### config.mk
export PLATFORM = asap7
export DESIGN_NAME = turn_scheduler
export DESIGN_NICKNAME = d
export VERILOG_FILES = /design/src/rtl/game_pkg.sv /design/src/rtl/shot_watchdog.sv /design/src/rtl/turn_scheduler.sv
export SDC_FILE = /design/constraint.sdc
export NUM_CORES = 1
export LEC_CHECK = 0
export ABC_AREA = 1
export BUFFER_PORTS_ARGS = -buffer_cell BUFx2_ASAP7_75t_R
export CORE_UTILIZATION = 60
export CORNER = WC
export CTS_BUF_LIST = BUFx8_ASAP7_75t_R
export CTS_CLUSTER_DIAMETER = 20
export CTS_CLUSTER_SIZE = 20
export DETAILED_ROUTE_END_ITERATION = 8
export PLACE_DENSITY = 0.89
export SLEW_MARGIN = 20
export SYNTH_ARGS = -nofsm -noshare
export SYNTH_HDL_FRONTEND = slang
export SYNTH_HIERARCHICAL = 1
export SYNTH_MINIMUM_KEEP_SIZE = 0
export SYNTH_SLANG_ARGS = --single-unit
### constraint.sdc
# times in ps, capacitances in fF
create_clock -name clk -period 835 [get_ports clk]
set_input_delay 41.75 -clock clk [delete_from_list [all_inputs] [get_ports clk]]
set_output_delay 41.75 -clock clk [all_outputs]
set_load 2 [all_outputs]
### src/rtl/game_pkg.sv
// Shared types and constants for the two-player turn scheduler.
package game_pkg;

    localparam int COORD_W = 5;

    typedef enum logic [2:0] {
        IDLE,
        LAUNCH,
        WAIT_RES,
        SCORE,
        OVER
    } state_e;

    localparam logic [COORD_W-1:0] TARGET_Y = '0;

endpackage

### src/rtl/shot_watchdog.sv
// Cycle counter that flags a missing calculator result after TIMEOUT cycles.
module shot_watchdog #(
    parameter int TIMEOUT = 255
) (
    input  logic clk_i,
    input  logic rst_ni,
    input  logic clr_i,
    input  logic en_i,
    output logic expired_o
);

    localparam int CW = $clog2(TIMEOUT + 1);

    logic [CW-1:0] cnt_q, cnt_d;

    // Fires in the TIMEOUT-th enabled cycle so the owner leaves on that edge.
    assign expired_o = en_i && (cnt_q == CW'(TIMEOUT - 1));

    always_comb begin
        cnt_d = cnt_q;
        if (clr_i) begin
            cnt_d = '0;
        end else if (en_i && !expired_o) begin
            cnt_d = cnt_q + 1'b1;
        end
    end

    always_ff @(posedge clk_i or negedge rst_ni) begin
        if (!rst_ni) begin
            cnt_q <= '0;
        end else begin
            cnt_q <= cnt_d;
        end
    end

endmodule

### src/rtl/turn_scheduler.sv
// Alternating-turn controller sharing one trajectory calculator between players.
module turn_scheduler
    import game_pkg::*;
#(
    parameter int WIN_SCORE = 3,
    parameter int TIMEOUT   = 255,
    localparam int SW       = $clog2(WIN_SCORE + 1)
) (
    input  logic               clk,
    input  logic               rst,
    input  logic               new_game,
    input  logic               p0_fire,
    input  logic               p1_fire,
    input  logic [COORD_W-1:0] p0_xpos,
    input  logic [COORD_W-1:0] p1_xpos,
    input  logic [COORD_W-1:0] p0_rise,
    input  logic [COORD_W-1:0] p1_rise,
    input  logic [COORD_W-1:0] p0_run,
    input  logic [COORD_W-1:0] p1_run,
    input  logic               p0_dir,
    input  logic               p1_dir,
    output logic [COORD_W-1:0] tc_xpos,
    output logic [COORD_W-1:0] tc_rise,
    output logic [COORD_W-1:0] tc_run,
    output logic [COORD_W-1:0] tc_target_x,
    output logic [COORD_W-1:0] tc_target_y,
    output logic               tc_dir,
    output logic               tc_shoot,
    input  logic               tc_valid,
    input  logic               tc_hit,
    input  logic [COORD_W-1:0] tc_posx,
    output logic               turn,
    output logic               busy,
    output logic [COORD_W-1:0] last_posx,
    output logic               last_hit,
    output logic [SW-1:0]      score0,
    output logic [SW-1:0]      score1,
    output logic               game_over,
    output logic               winner
);

    state_e               state_q, state_d;
    logic                 turn_q, turn_d;
    logic                 winner_q, winner_d;
    logic                 last_hit_q, last_hit_d;
    logic [COORD_W-1:0]   last_posx_q, last_posx_d;
    logic [SW-1:0]        score0_q, score0_d;
    logic [SW-1:0]        score1_q, score1_d;
    logic [COORD_W-1:0]   xpos_q, xpos_d;
    logic [COORD_W-1:0]   rise_q, rise_d;
    logic [COORD_W-1:0]   run_q, run_d;
    logic [COORD_W-1:0]   tgt_q, tgt_d;
    logic                 dir_q, dir_d;

    logic                 wd_clr;
    logic                 wd_en;
    logic                 wd_expired;
    logic                 cur_fire;
    logic [SW-1:0]        cur_score;
    logic [SW-1:0]        inc_score;

    shot_watchdog #(
        .TIMEOUT(TIMEOUT)
    ) u_watchdog (
        .clk_i    (clk),
        .rst_ni   (rst),
        .clr_i    (wd_clr),
        .en_i     (wd_en),
        .expired_o(wd_expired)
    );

    assign cur_fire  = turn_q ? p1_fire : p0_fire;
    assign cur_score = turn_q ? score1_q : score0_q;
    assign inc_score = cur_score + 1'b1;

    always_comb begin
        state_d     = state_q;
        turn_d      = turn_q;
        winner_d    = winner_q;
        last_hit_d  = last_hit_q;
        last_posx_d = last_posx_q;
        score0_d    = score0_q;
        score1_d    = score1_q;
        xpos_d      = xpos_q;
        rise_d      = rise_q;
        run_d       = run_q;
        tgt_d       = tgt_q;
        dir_d       = dir_q;
        wd_clr      = 1'b0;
        wd_en       = 1'b0;

        if (new_game) begin
            state_d     = IDLE;
            turn_d      = 1'b0;
            winner_d    = 1'b0;
            last_hit_d  = 1'b0;
            last_posx_d = '0;
            score0_d    = '0;
            score1_d    = '0;
        end else begin
            unique case (state_q)
                IDLE: begin
                    if (cur_fire) begin
                        state_d = LAUNCH;
                        xpos_d  = turn_q ? p1_xpos : p0_xpos;
                        rise_d  = turn_q ? p1_rise : p0_rise;
                        run_d   = turn_q ? p1_run  : p0_run;
                        dir_d   = turn_q ? p1_dir  : p0_dir;
                        tgt_d   = turn_q ? p0_xpos : p1_xpos;
                    end
                end
                LAUNCH: begin
                    wd_clr  = 1'b1;
                    state_d = WAIT_RES;
                end
                WAIT_RES: begin
                    wd_en = 1'b1;
                    // A result arriving on the timeout cycle still counts.
                    if (tc_valid) begin
                        last_hit_d  = tc_hit;
                        last_posx_d = tc_posx;
                        state_d     = SCORE;
                    end else if (wd_expired) begin
                        last_hit_d  = 1'b0;
                        last_posx_d = '0;
                        state_d     = SCORE;
                    end
                end
                SCORE: begin
                    state_d = IDLE;
                    turn_d  = ~turn_q;
                    if (last_hit_q && (cur_score < SW'(WIN_SCORE))) begin
                        if (turn_q) begin
                            score1_d = inc_score;
                        end else begin
                            score0_d = inc_score;
                        end
                        if (inc_score == SW'(WIN_SCORE)) begin
                            state_d  = OVER;
                            turn_d   = turn_q;
                            winner_d = turn_q;
                        end
                    end
                end
                OVER: begin
                    state_d = OVER;
                end
                default: begin
                    state_d = IDLE;
                end
            endcase
        end
    end

    always_ff @(posedge clk or negedge rst) begin
        if (!rst) begin
            state_q     <= IDLE;
            turn_q      <= 1'b0;
            winner_q    <= 1'b0;
            last_hit_q  <= 1'b0;
            last_posx_q <= '0;
            score0_q    <= '0;
            score1_q    <= '0;
            xpos_q      <= '0;
            rise_q      <= '0;
            run_q       <= '0;
            tgt_q       <= '0;
            dir_q       <= 1'b0;
        end else begin
            state_q     <= state_d;
            turn_q      <= turn_d;
            winner_q    <= winner_d;
            last_hit_q  <= last_hit_d;
            last_posx_q <= last_posx_d;
            score0_q    <= score0_d;
            score1_q    <= score1_d;
            xpos_q      <= xpos_d;
            rise_q      <= rise_d;
            run_q       <= run_d;
            tgt_q       <= tgt_d;
            dir_q       <= dir_d;
        end
    end

    assign tc_xpos     = xpos_q;
    assign tc_rise     = rise_q;
    assign tc_run      = run_q;
    assign tc_dir      = dir_q;
    assign tc_target_x = tgt_q;
    assign tc_target_y = TARGET_Y;
    assign tc_shoot    = (state_q == LAUNCH);
    assign busy        = (state_q == LAUNCH) || (state_q == WAIT_RES) ||
                         (state_q == SCORE);
    assign game_over   = (state_q == OVER);
    assign winner      = winner_q;
    assign turn        = turn_q;
    assign last_hit    = last_hit_q;
    assign last_posx   = last_posx_q;
    assign score0      = score0_q;
    assign score1      = score1_q;

endmodule

==> results of run 1 <==
## critical path, cell delays in order (launching register included)
cell and delay [ps]:
DFFASRHQNx1 100, BUFx2 98, NAND2x1 53, OAI21x1 30
AND3x4 91, NOR2x1 28, AO21x2 31
## through the flow
| stage | setup WS (ps) | util [%] | power, mW | hold WS (ps) |
|---|---|---|---|---|
| 4_1_cts | 367 | 73.4 | 0.211 | 15.4 |
| 3_3_place_gp | 376 | 71.8 | 0.175 | 71.3 |
| 3_5_place_dp | 370 | 71.8 | 0.178 | 71.2 |
| 2_1_floorplan | 382 | - | 0.157 | 13.5 |
| 6_report | 362 | 73.4 | 0.210 | 13.2 |
| 5_1_grt | 348 | 73.4 | 0.218 | 15.2 |
## area by class of cell
type	instances	share of cell area (%)
repair buffers	82	11.4
multi-input cells	217	42.4
clock buffers	5	1.67
flip-flops and latches	44	31.8
tie cells	49	4.09
inverters	54	4.81
clock inverters	3	0.334
well taps	62	3.45
## cells by family after synthesis
group                  share of synthesized area [%]
buffers and inverters                           11.5
other                                          0.297
AND/OR/NAND/NOR                                 30.3
AO/OA/AOI/OAI                                   19.0
flip-flops                                      37.8
XOR/XNOR                                        1.12
## registers in the layout, summed over array words and instances (netlist names)
name and cells:
last_hit 1, last_posx 5, score0 2, score1 2, state_q 3, tc_dir 1, tc_rise 5, tc_run 5
tc_target_x 5, tc_xpos 5, turn 1, u_watchdog/cnt_q 8, winner 1
## per-layer routing
layer | wire (µm) | vias up | track usage, % | part of all wire (%)
M1 | - | 1231 | - | -
M2 | 292 | 1685 | 19.7 | 35
M3 | 404 | 207 | 18.6 | 48
M4 | 91 | 52 | 3.10 | 11
M5 | 56 | 0 | 4.26 | 6.6
M6 | 0 | 0 | 0 | 0
M7 | 0 | - | 0 | 0
## power breakdown
part           leakage (nW)  internal (mW)  total [mW]  switching (mW)
Sequential             95.8         0.0643      0.0793          0.0149
Clock                  18.6         0.0168      0.0332          0.0164
Combinational           385         0.0469      0.0974          0.0501
## how the worst max path moves through the flow
stage / startpoint / endpoint / slack [ps] / depth (start not counted)
after floorplan: state_q[1] / last_hit / 382 / 8
final: turn / tc_run[3] / 362 / 6
after CTS: state_q[1] / last_hit / 367 / 7
after detailed placement: state_q[1] / last_hit / 370 / 7
after global placement: state_q[1] / last_posx[4] / 376 / 7
after global routing: turn / tc_xpos[1] / 348 / 6
## layout by cell type (no fill, tap or decap), types with 2 or more instances in the layout
cell type    count
NAND2x1         26
INVx1           48
AOI21x1         12
NOR2x2           5
AND3x1          11
AND3x4           2
OAI21x1         14
XOR2x2           2
INVx2            5
BUFx2           82
AO21x1          31
BUFx8            5
OA21x2           4
NAND3x1         11
AO21x2          19
TIEHIx1         44
DFFASRHQNx1     44
NOR3x1           3
INVx3            3
NOR2x1          44
AND2x2          24
NAND2x2          4
TIELOx1          5
==> results.yml, run 1 <==
status:
  status: "finished clean"
yosys:
  synth.most_common_cell: "INVx1"
  synthTopCellsByCount: "47 x INVx1, 44 x DFFASRHQNx1, 44 x NOR2x1, 31 x AO21x1, 26 x NAND2x1"
  synthFlopType: "DFFASRHQNx1"
  seq_area_frac_synth_pct: 37.8
  yosys_warnings: 33
  synthArstFlopShare_pct: 100
  ys_ff_latch: 44
  synthTopCellsByArea: "DFFASRHQNx1 38%, NOR2x1 8.7%, AO21x1 6.1%"
  yosysTopAreaCell: "DFFASRHQNx1"
  yosysUniqueCellTypes: 31
  syn_area_per_cell_um2: 0.130
  synth_top_area_share_pct: 37.8
  netlist_area_um2: 44.1
  syn_inst: 339
detailed_routing:
  avgViaCountPerCell: 6.15
  ant_nets: 0
  wl_um: 844
  drcViolationCount: 0
  wire_per_inst_um: 1.64
  routed-via-count: 3175
  drtIter0Drc: 71
  drtPass1Iterations: 2
clock_network:
  htree_levels: 2
  insertion_delay_ps: 69
  cts_root_buf: "BUFx8"
  numCtsBuffers: 5
  cts_tree: "built"
  cts_buffer_depth: 2
  path_clk_slew_ps: 26
  cts_num_sinks: 44
  cts_hold_buf: 1
  cts_setup_buffers: 0
  cts_resized: 0
timing:
  worst_pin_slew_ps: 199
  fin_tns_setup_ps: 0
  skew_ps: 4.31
  finalCriticalPeriod_ps: 473
  hold_violations: 0
  rsz0062_at_grt: "no"
  fin_crit_sh_pct: 56.7
  slew_violations: 0
  relSlewSlack_pct: 37.7
  setup_viol: 0
  fmax_ghz: 2.11
finish:
  antennaDiodeCount: 0
  nets: 497
  multiInputGateArea_um2: 22.2
  drive_gt1_share_pct: 34.6
  finalNonFillerCells: 516
  regArea_um2: 16.7
  nFillCells: 392
  final_cell_area_um2: 52.4
  syn2layout_area_growth_pct: 18.8
global_routing:
  grt_use_total_pct: 9.34
  grt.overflow.total: 0
  grt_pass1_vias: 3067
  grt_first_pass_wirelength_mm: 1.36
  grt_max_degree: 43
floorplan:
  start_util_pct: 61.8
  dieHeight_um: 10.6
  die_area_um2: 112
  rows: 31
  die_width_um: 10.6
  coreArea_um2: 71.4
  io_pins: 85
setup_path:
  ff2ff_path_depth: 6
  r2r-end: "tc_run[3]"
  critPathCaptureType: "register"
  crit_arrival_ps: 514
  crit_fanout: 42
  r2r_slack_ps: 362
  worstPathRequired_ps: 875
  cp-start-kind: "register"
  path_class: "reg2reg"
  worstReg2RegStart: "turn"
placement:
  place_congestion: 0.533
  dp.cells: 507
  port_buffers: 79
  placed_cell_area_um2: 51.3
  dpl.hpwl_um: 657
pwr:
  ir_worst_vdd_uv: 1160
  p_leak_nw: 500
  p_per_area_nw_per_um2: 4000
min_path:
  hp-class: "in2async"
job:
  drv_cap: 0
Note: power is estimated with default switching activity, not from simulation.
==> run 2: changes to the inputs <==
--- a/config.mk
+++ b/config.mk
@@ -7,13 +7,13 @@
 export LEC_CHECK = 0
 export ABC_AREA = 1
 export BUFFER_PORTS_ARGS = -buffer_cell BUFx2_ASAP7_75t_R
-export CORE_UTILIZATION = 60
+export CORE_UTILIZATION = 56
 export CORNER = WC
 export CTS_BUF_LIST = BUFx8_ASAP7_75t_R
 export CTS_CLUSTER_DIAMETER = 20
 export CTS_CLUSTER_SIZE = 20
 export DETAILED_ROUTE_END_ITERATION = 8
-export PLACE_DENSITY = 0.89
+export PLACE_DENSITY = 0.84
 export SLEW_MARGIN = 20
 export SYNTH_ARGS = -nofsm -noshare
 export SYNTH_HDL_FRONTEND = slang
==> constraint.sdc (replaced) <==
# times in ps, capacitances in fF
create_clock -name clk -period 490 [get_ports clk]
set_input_delay 24.5 -clock clk [delete_from_list [all_inputs] [get_ports clk]]
set_output_delay 24.5 -clock clk [all_outputs]
set_load 2 [all_outputs]
==> run 2 against run 1 <==
Sequential power is 69% higher. Critical path depth is 1 higher. Via count is 1.6% lower. Count of clock-buffer cells in the layout stayed put. Combinational power is 72% higher. Highest routed layer unchanged. Global-route usage is 0.60 points lower. Setup slack worse by 300 ps. Largest cell class unchanged. Die area is 5.8% higher. Register-to-register slack worse by 300 ps. Final cell count is 2.1% higher.
==> results.yml, run 2 (same netlist as run 1, synthesis figures left out) <==
detailed_routing:
  wl_um: 820
  wire_per_inst_um: 1.56
  ant_nets: 0
  routed-via-count: 3125
  drtPass1Iterations: 2
  drcViolationCount: 0
  avgViaCountPerCell: 5.93
  drtIter0Drc: 70
setup_path:
  path_class: "reg2reg"
  ff2ff_path_depth: 7
  r2r-end: "last_posx[0]"
  critPathCaptureType: "register"
  worstPathRequired_ps: 553
  worstReg2RegStart: "state_q[1]"
  r2r_slack_ps: 62
  crit_arrival_ps: 490
  cp-start-kind: "register"
  crit_fanout: 12
clock_network:
  cts_resized: 0
  cts_buffer_depth: 2
  cts_root_buf: "BUFx8"
  cts_num_sinks: 44
  cts_hold_buf: 0
  path_clk_slew_ps: 27
  numCtsBuffers: 5
  insertion_delay_ps: 69
  htree_levels: 2
  cts_setup_buffers: 0
  cts_tree: "built"
min_path:
  whs_endpoint: "last_posx[1]"
  worstHoldStart: "tc_posx[1]"
  hp-class: "in2reg"
  worst_hold_path.num_cells: 3
pwr:
  power.total_mw: 0.362
  ir_worst_vdd_uv: 1950
  p_per_area_nw_per_um2: 6770
  p_leak_nw: 520
floorplan:
  coreArea_um2: 76.0
  dieHeight_um: 10.9
  start_util_pct: 58.0
  io_pins: 85
  rows: 32
  die_area_um2: 118
  die_width_um: 10.9
finish:
  syn2layout_area_growth_pct: 21.2
  antennaDiodeCount: 0
  regMostFlops: "u_watchdog/cnt_q"
  finalNonFillerCells: 527
  nets: 506
  final_cell_mix: "88 x BUFx2, 47 x INVx1, 44 x NOR2x1, 44 x DFFASRHQNx1, 44 x TIEHIx1"
  final_common_cell: "BUFx2"
  drive_gt1_share_pct: 36.1
  largest_reg_flops: 8
timing:
  finalCriticalPeriod_ps: 428
  slew_violations: 0
  relSlewSlack_pct: 38.7
  skew_ps: 3.74
  worst_pin_slew_ps: 196
  fmax_ghz: 2.34
  hold_violations: 0
  rsz0062_at_grt: "no"
  fin_crit_sh_pct: 87.3
  fin_tns_setup_ps: 0
  setup_viol: 0
job:
  drv_cap: 0
placement:
  dp.cells: 514
  dpl.hpwl_um: 642
  place_congestion: 0.501
  port_buffers: 79
status:
  status: "finished clean"
global_routing:
  grt_first_pass_wirelength_mm: 1.38
  grt_max_degree: 43
  grt_use_total_pct: 8.73
  grt_pass1_vias: 2977
  grt.overflow.total: 0
run 2: cell types whose count changed in the layout (fill, tap and decap cells not counted):
cell,delta
BUFx2,+6
BUFx10,+2
BUFx3,+1
INVx1,-1
INVx2,-1
INVx4,+1
INVx6,+1
run 2: cell type report:
cell class | instances | area (µm²)
tap | 64 | 1.87
sequential | 44 | 16.7
fill | 453 | 22.5
inverter | 54 | 2.52
tie | 49 | 2.14
multi-input combinational | 217 | 22.2
clock inverter | 3 | 0.277
timing repair buffer | 91 | 6.91
clock buffer | 5 | 0.875
run 2: how the worst max path moves through the flow:
stage	start	to	slack [ps]	cells after the start
after floorplan	state_q[1]	last_hit	37	8
after global placement	state_q[1]	last_hit	78	7
after detailed placement	state_q[1]	last_hit	69	7
after CTS	state_q[1]	last_hit	66	7
after global routing	state_q[1]	last_posx[0]	54	7
final	state_q[1]	last_posx[0]	62	7
run 2: where the power goes:
group	switching [mW]	leakage, nW	internal (mW)
Combinational	0.0862	403	0.0815
Sequential	0.0244	95.8	0.109
Clock	0.0303	21.1	0.0300
Total	0.141	520	0.221
run 2: metal layers:
layer	part of all wire (%)	up-vias	track usage, %	wire length [µm]
M2	37	1641	19.6	300
M6	0	0	0	0
M3	48	184	16.8	391
M4	11	51	3.14	87
M1	-	1249	-	-
M5	5.0	0	3.33	41
M7	0	-	0	0
run 2: per-stage QoR:
step	setup WS (ps)	instance area, µm²	utilization [%]	hold WS [ps]
final	62.2	53.5	70.4	6.44
after global routing	53.7	53.5	70.4	4.60
after CTS	66.3	52.9	69.5	4.55
after detailed placement	68.6	51.7	68.0	83.0
after global placement	78.3	51.7	68.0	82.3
after floorplan	36.8	46.1	-	-3.75
run 2: worst max-delay path, stage by stage (launching register included):
cell and delay, ps:
DFFASRHQNx1 105, INVx3 32, AND3x1 55, AND5x1 65
OR3x1 32, OA21x2 65, NOR2x1 29, AO21x1 37
==> run 3: changes to the inputs <==
--- a/config.mk
+++ b/config.mk
@@ -5,9 +5,8 @@
 export SDC_FILE = /design/constraint.sdc
 export NUM_CORES = 1
 export LEC_CHECK = 0
-export ABC_AREA = 1
 export BUFFER_PORTS_ARGS = -buffer_cell BUFx2_ASAP7_75t_R
-export CORE_UTILIZATION = 56
+export CORE_UTILIZATION = 55
 export CORNER = WC
 export CTS_BUF_LIST = BUFx8_ASAP7_75t_R
 export CTS_CLUSTER_DIAMETER = 20
==> run 3 against run 2 <==
Synthesized area fell by 13%. Via count fell by 4.6%. Count of clock-buffer cells in the layout rose by 2. Sequential power fell by 25%. Power fell by 33%. Global-route usage rose by 0.22 points. Fmax fell by 7.7%. Final area fell by 9.9%. Flip-flop and latch count did not move. Routed wire length fell by 6.2%. Hold slack got worse by 5.5 ps. Die area fell by 9.5%. Critical path type unchanged.
==> results.yml, run 3 <==
finish:
  largest_reg_flops: 8
  nets: 451
  final_common_cell: "BUFx2"
  drive_gt1_share_pct: 33.6
  regMostFlops: "u_watchdog/cnt_q"
  antennaDiodeCount: 0
  final_cell_mix: "98 x BUFx2, 46 x NAND2x1, 44 x DFFASRHQNx1, 44 x TIEHIx1, 43 x INVx1"
  syn2layout_area_growth_pct: 25.7
  finalNonFillerCells: 468
timing:
  fin_crit_sh_pct: 94.6
  finalCriticalPeriod_ps: 464
  hold_violations: 0
  skew_ps: 3.36
  holdWs_ps: 0.983
  slew_violations: 0
  worst_pin_slew_ps: 212
  fmax_ghz: 2.16
  fin_tns_setup_ps: 0
  finalWorstSetupSlack_ps: 26.4
  rsz0062_at_grt: "no"
  setup_viol: 0
  relSlewSlack_pct: 33.7
yosys:
  seq_area_frac_synth_pct: 43.5
  synthTopCellsByArea: "DFFASRHQNx1 43%, NAND2x1 10%, AOI21x1 7.0%"
  syn_area_per_cell_um2: 0.137
  synthArstFlopShare_pct: 100
  synth_top_area_share_pct: 43.5
  netlist_area_um2: 38.3
  ys_ff_latch: 44
  yosysTopAreaCell: "DFFASRHQNx1"
  synthTopCellsByCount: "46 x NAND2x1, 44 x DFFASRHQNx1, 43 x INVx1, 23 x AOI21x1, 21 x AND5x1"
  synthFlopType: "DFFASRHQNx1"
  yosys_warnings: 33
  syn_inst: 280
  synth.most_common_cell: "NAND2x1"
  yosysUniqueCellTypes: 31
global_routing:
  grt.overflow.total: 0
  grt_first_pass_wirelength_mm: 1.27
  grt_pass1_vias: 2748
  grt_use_total_pct: 8.96
  grt_max_degree: 32
placement:
  dp.cells: 453
  dpl_worst_slack_ps: 27.9
  place_congestion: 0.523
  port_buffers: 79
  dpl.hpwl_um: 577
pwr:
  ir_worst_vdd_uv: 1570
  p_leak_nw: 461
  p_per_area_nw_per_um2: 5060
setup_path:
  max_stage_delay_ps: 94
  crit_fanout: 6
  slowest_stage: "DFFASRHQNx1"
  path_class: "reg2reg"
  r2r_slack_ps: 26
  path_cells: "AND3x4 -> AND2x2 -> NAND2x1 -> OR5x1 -> INVx1 -> OA211x2 -> AOI21x1 -> OR3x1 -> OAI21x1"
  critPathCaptureType: "register"
  worstPathRequired_ps: 530
  cp-start-kind: "register"
  crit_arrival_ps: 503
detailed_routing:
  wl_m2_um: 260
  wire_per_inst_um: 1.64
  avgViaCountPerCell: 6.37
  wl_um: 769
  routed-via-count: 2980
  drcViolationCount: 0
  wl_m4_um: 113
  drtPass1Iterations: 3
  drtIter0Drc: 46
  m3_wirelength_um: 369
  ant_nets: 0
clock_network:
  cts_root_buf: "BUFx8"
  htree_levels: 2
  path_clk_slew_ps: 24
  cts_num_sinks: 44
  cts_setup_buffers: 0
  insertion_delay_ps: 68
  cts_buffer_depth: 2
  cts_hold_buf: 7
  cts_resized: 0
  cts_tree: "built"
  numCtsBuffers: 5
min_path:
  hp-class: "in2reg"
status:
  status: "finished clean"
floorplan:
  die_width_um: 10.3
  rows: 30
  dieHeight_um: 10.3
  io_pins: 85
  die_area_um2: 107
  coreArea_um2: 67.4
  start_util_pct: 56.9
job:
  drv_cap: 0
-- run 3: cell count changes in the layout (fill, tap and decap cells not counted), sizes merged, moves of 10 or more --
cell   delta
NAND2    +16
OR3      +12
AOI21    +11
NAND3    -10
INV      -10
AO21     -48
NOR2     -47
AND2     -16
AND5     +20
-- run 3: cell type report --
cell class / instances / area, µm²
inverters: 46 / 2.10
repair buffers: 98 / 7.14
clock inverters: 1 / 0.0729
flip-flops and latches: 44 / 16.7
clock buffers: 7 / 1.22
tie cells: 49 / 2.14
multi-input cells: 163 / 17.1
fillers: 374 / 19.2
well taps: 60 / 1.75
-- run 3: power breakdown --
| part | leakage (nW) | total, mW | switching, mW | internal, mW |
|---|---|---|---|---|
| combinational | 337 | 0.0774 | 0.0425 | 0.0345 |
| sequential | 100 | 0.100 | 0.0128 | 0.0874 |
| clock | 24.2 | 0.0661 | 0.0276 | 0.0385 |
| total | 461 | 0.244 | 0.0829 | 0.160 |
-- run 3: stage by stage --
| stage | power [mW] | area, µm² | utilization, % |
|---|---|---|---|
| floorplan | 0.155 | 40.4 | - |
| global placement | 0.177 | 46.4 | 68.9 |
| detailed placement | 0.179 | 46.4 | 68.9 |
| CTS | 0.244 | 48.2 | 71.5 |
| global route | 0.252 | 48.2 | 71.5 |
| finish | 0.244 | 48.2 | 71.5 |
-- run 3: layer usage --
metal / share of wire (%) / up-vias / GRT usage (%)
M7: 0 / - / 0
M2: 34 / 1578 / 20.2
M3: 48 / 225 / 17.4
M4: 15 / 44 / 3.79
M6: 0 / 0 / 0
M1: - / 1133 / -
M5: 3.5 / 0 / 2.55
-- run 3: final timing paths --
kind / startpoint / cells past startpoint / to
min: tc_posx[2] / 4 / last_posx[2]
max reg2reg: state_q[2] / 9 / last_posx[2]
max: state_q[2] / 9 / last_posx[2]
min reg2reg: tc_xpos[0] / 1 / tc_xpos[0]
max in group asynchronous: rst / 3 / winner
min in group asynchronous: rst / 2 / tc_run[0]
-- run 3: kinds of logic after synthesis --
group	Yosys count	share of synthesized area, %
buffers and inverters	70	11.6
other	3	0.342
AOI/OAI and AO/OA	47	14.2
xor gates and xnor gates	4	1.67
and+or+nand+nor	112	28.7
DFF	44	43.5
-- run 3: critical path: cells and delay by family, from the launching register on --
family | cells | cell delay [ps]
buf+inv | 1 | 20
flops | 1 | 94
compound gates | 3 | 88
simple gates | 5 | 232
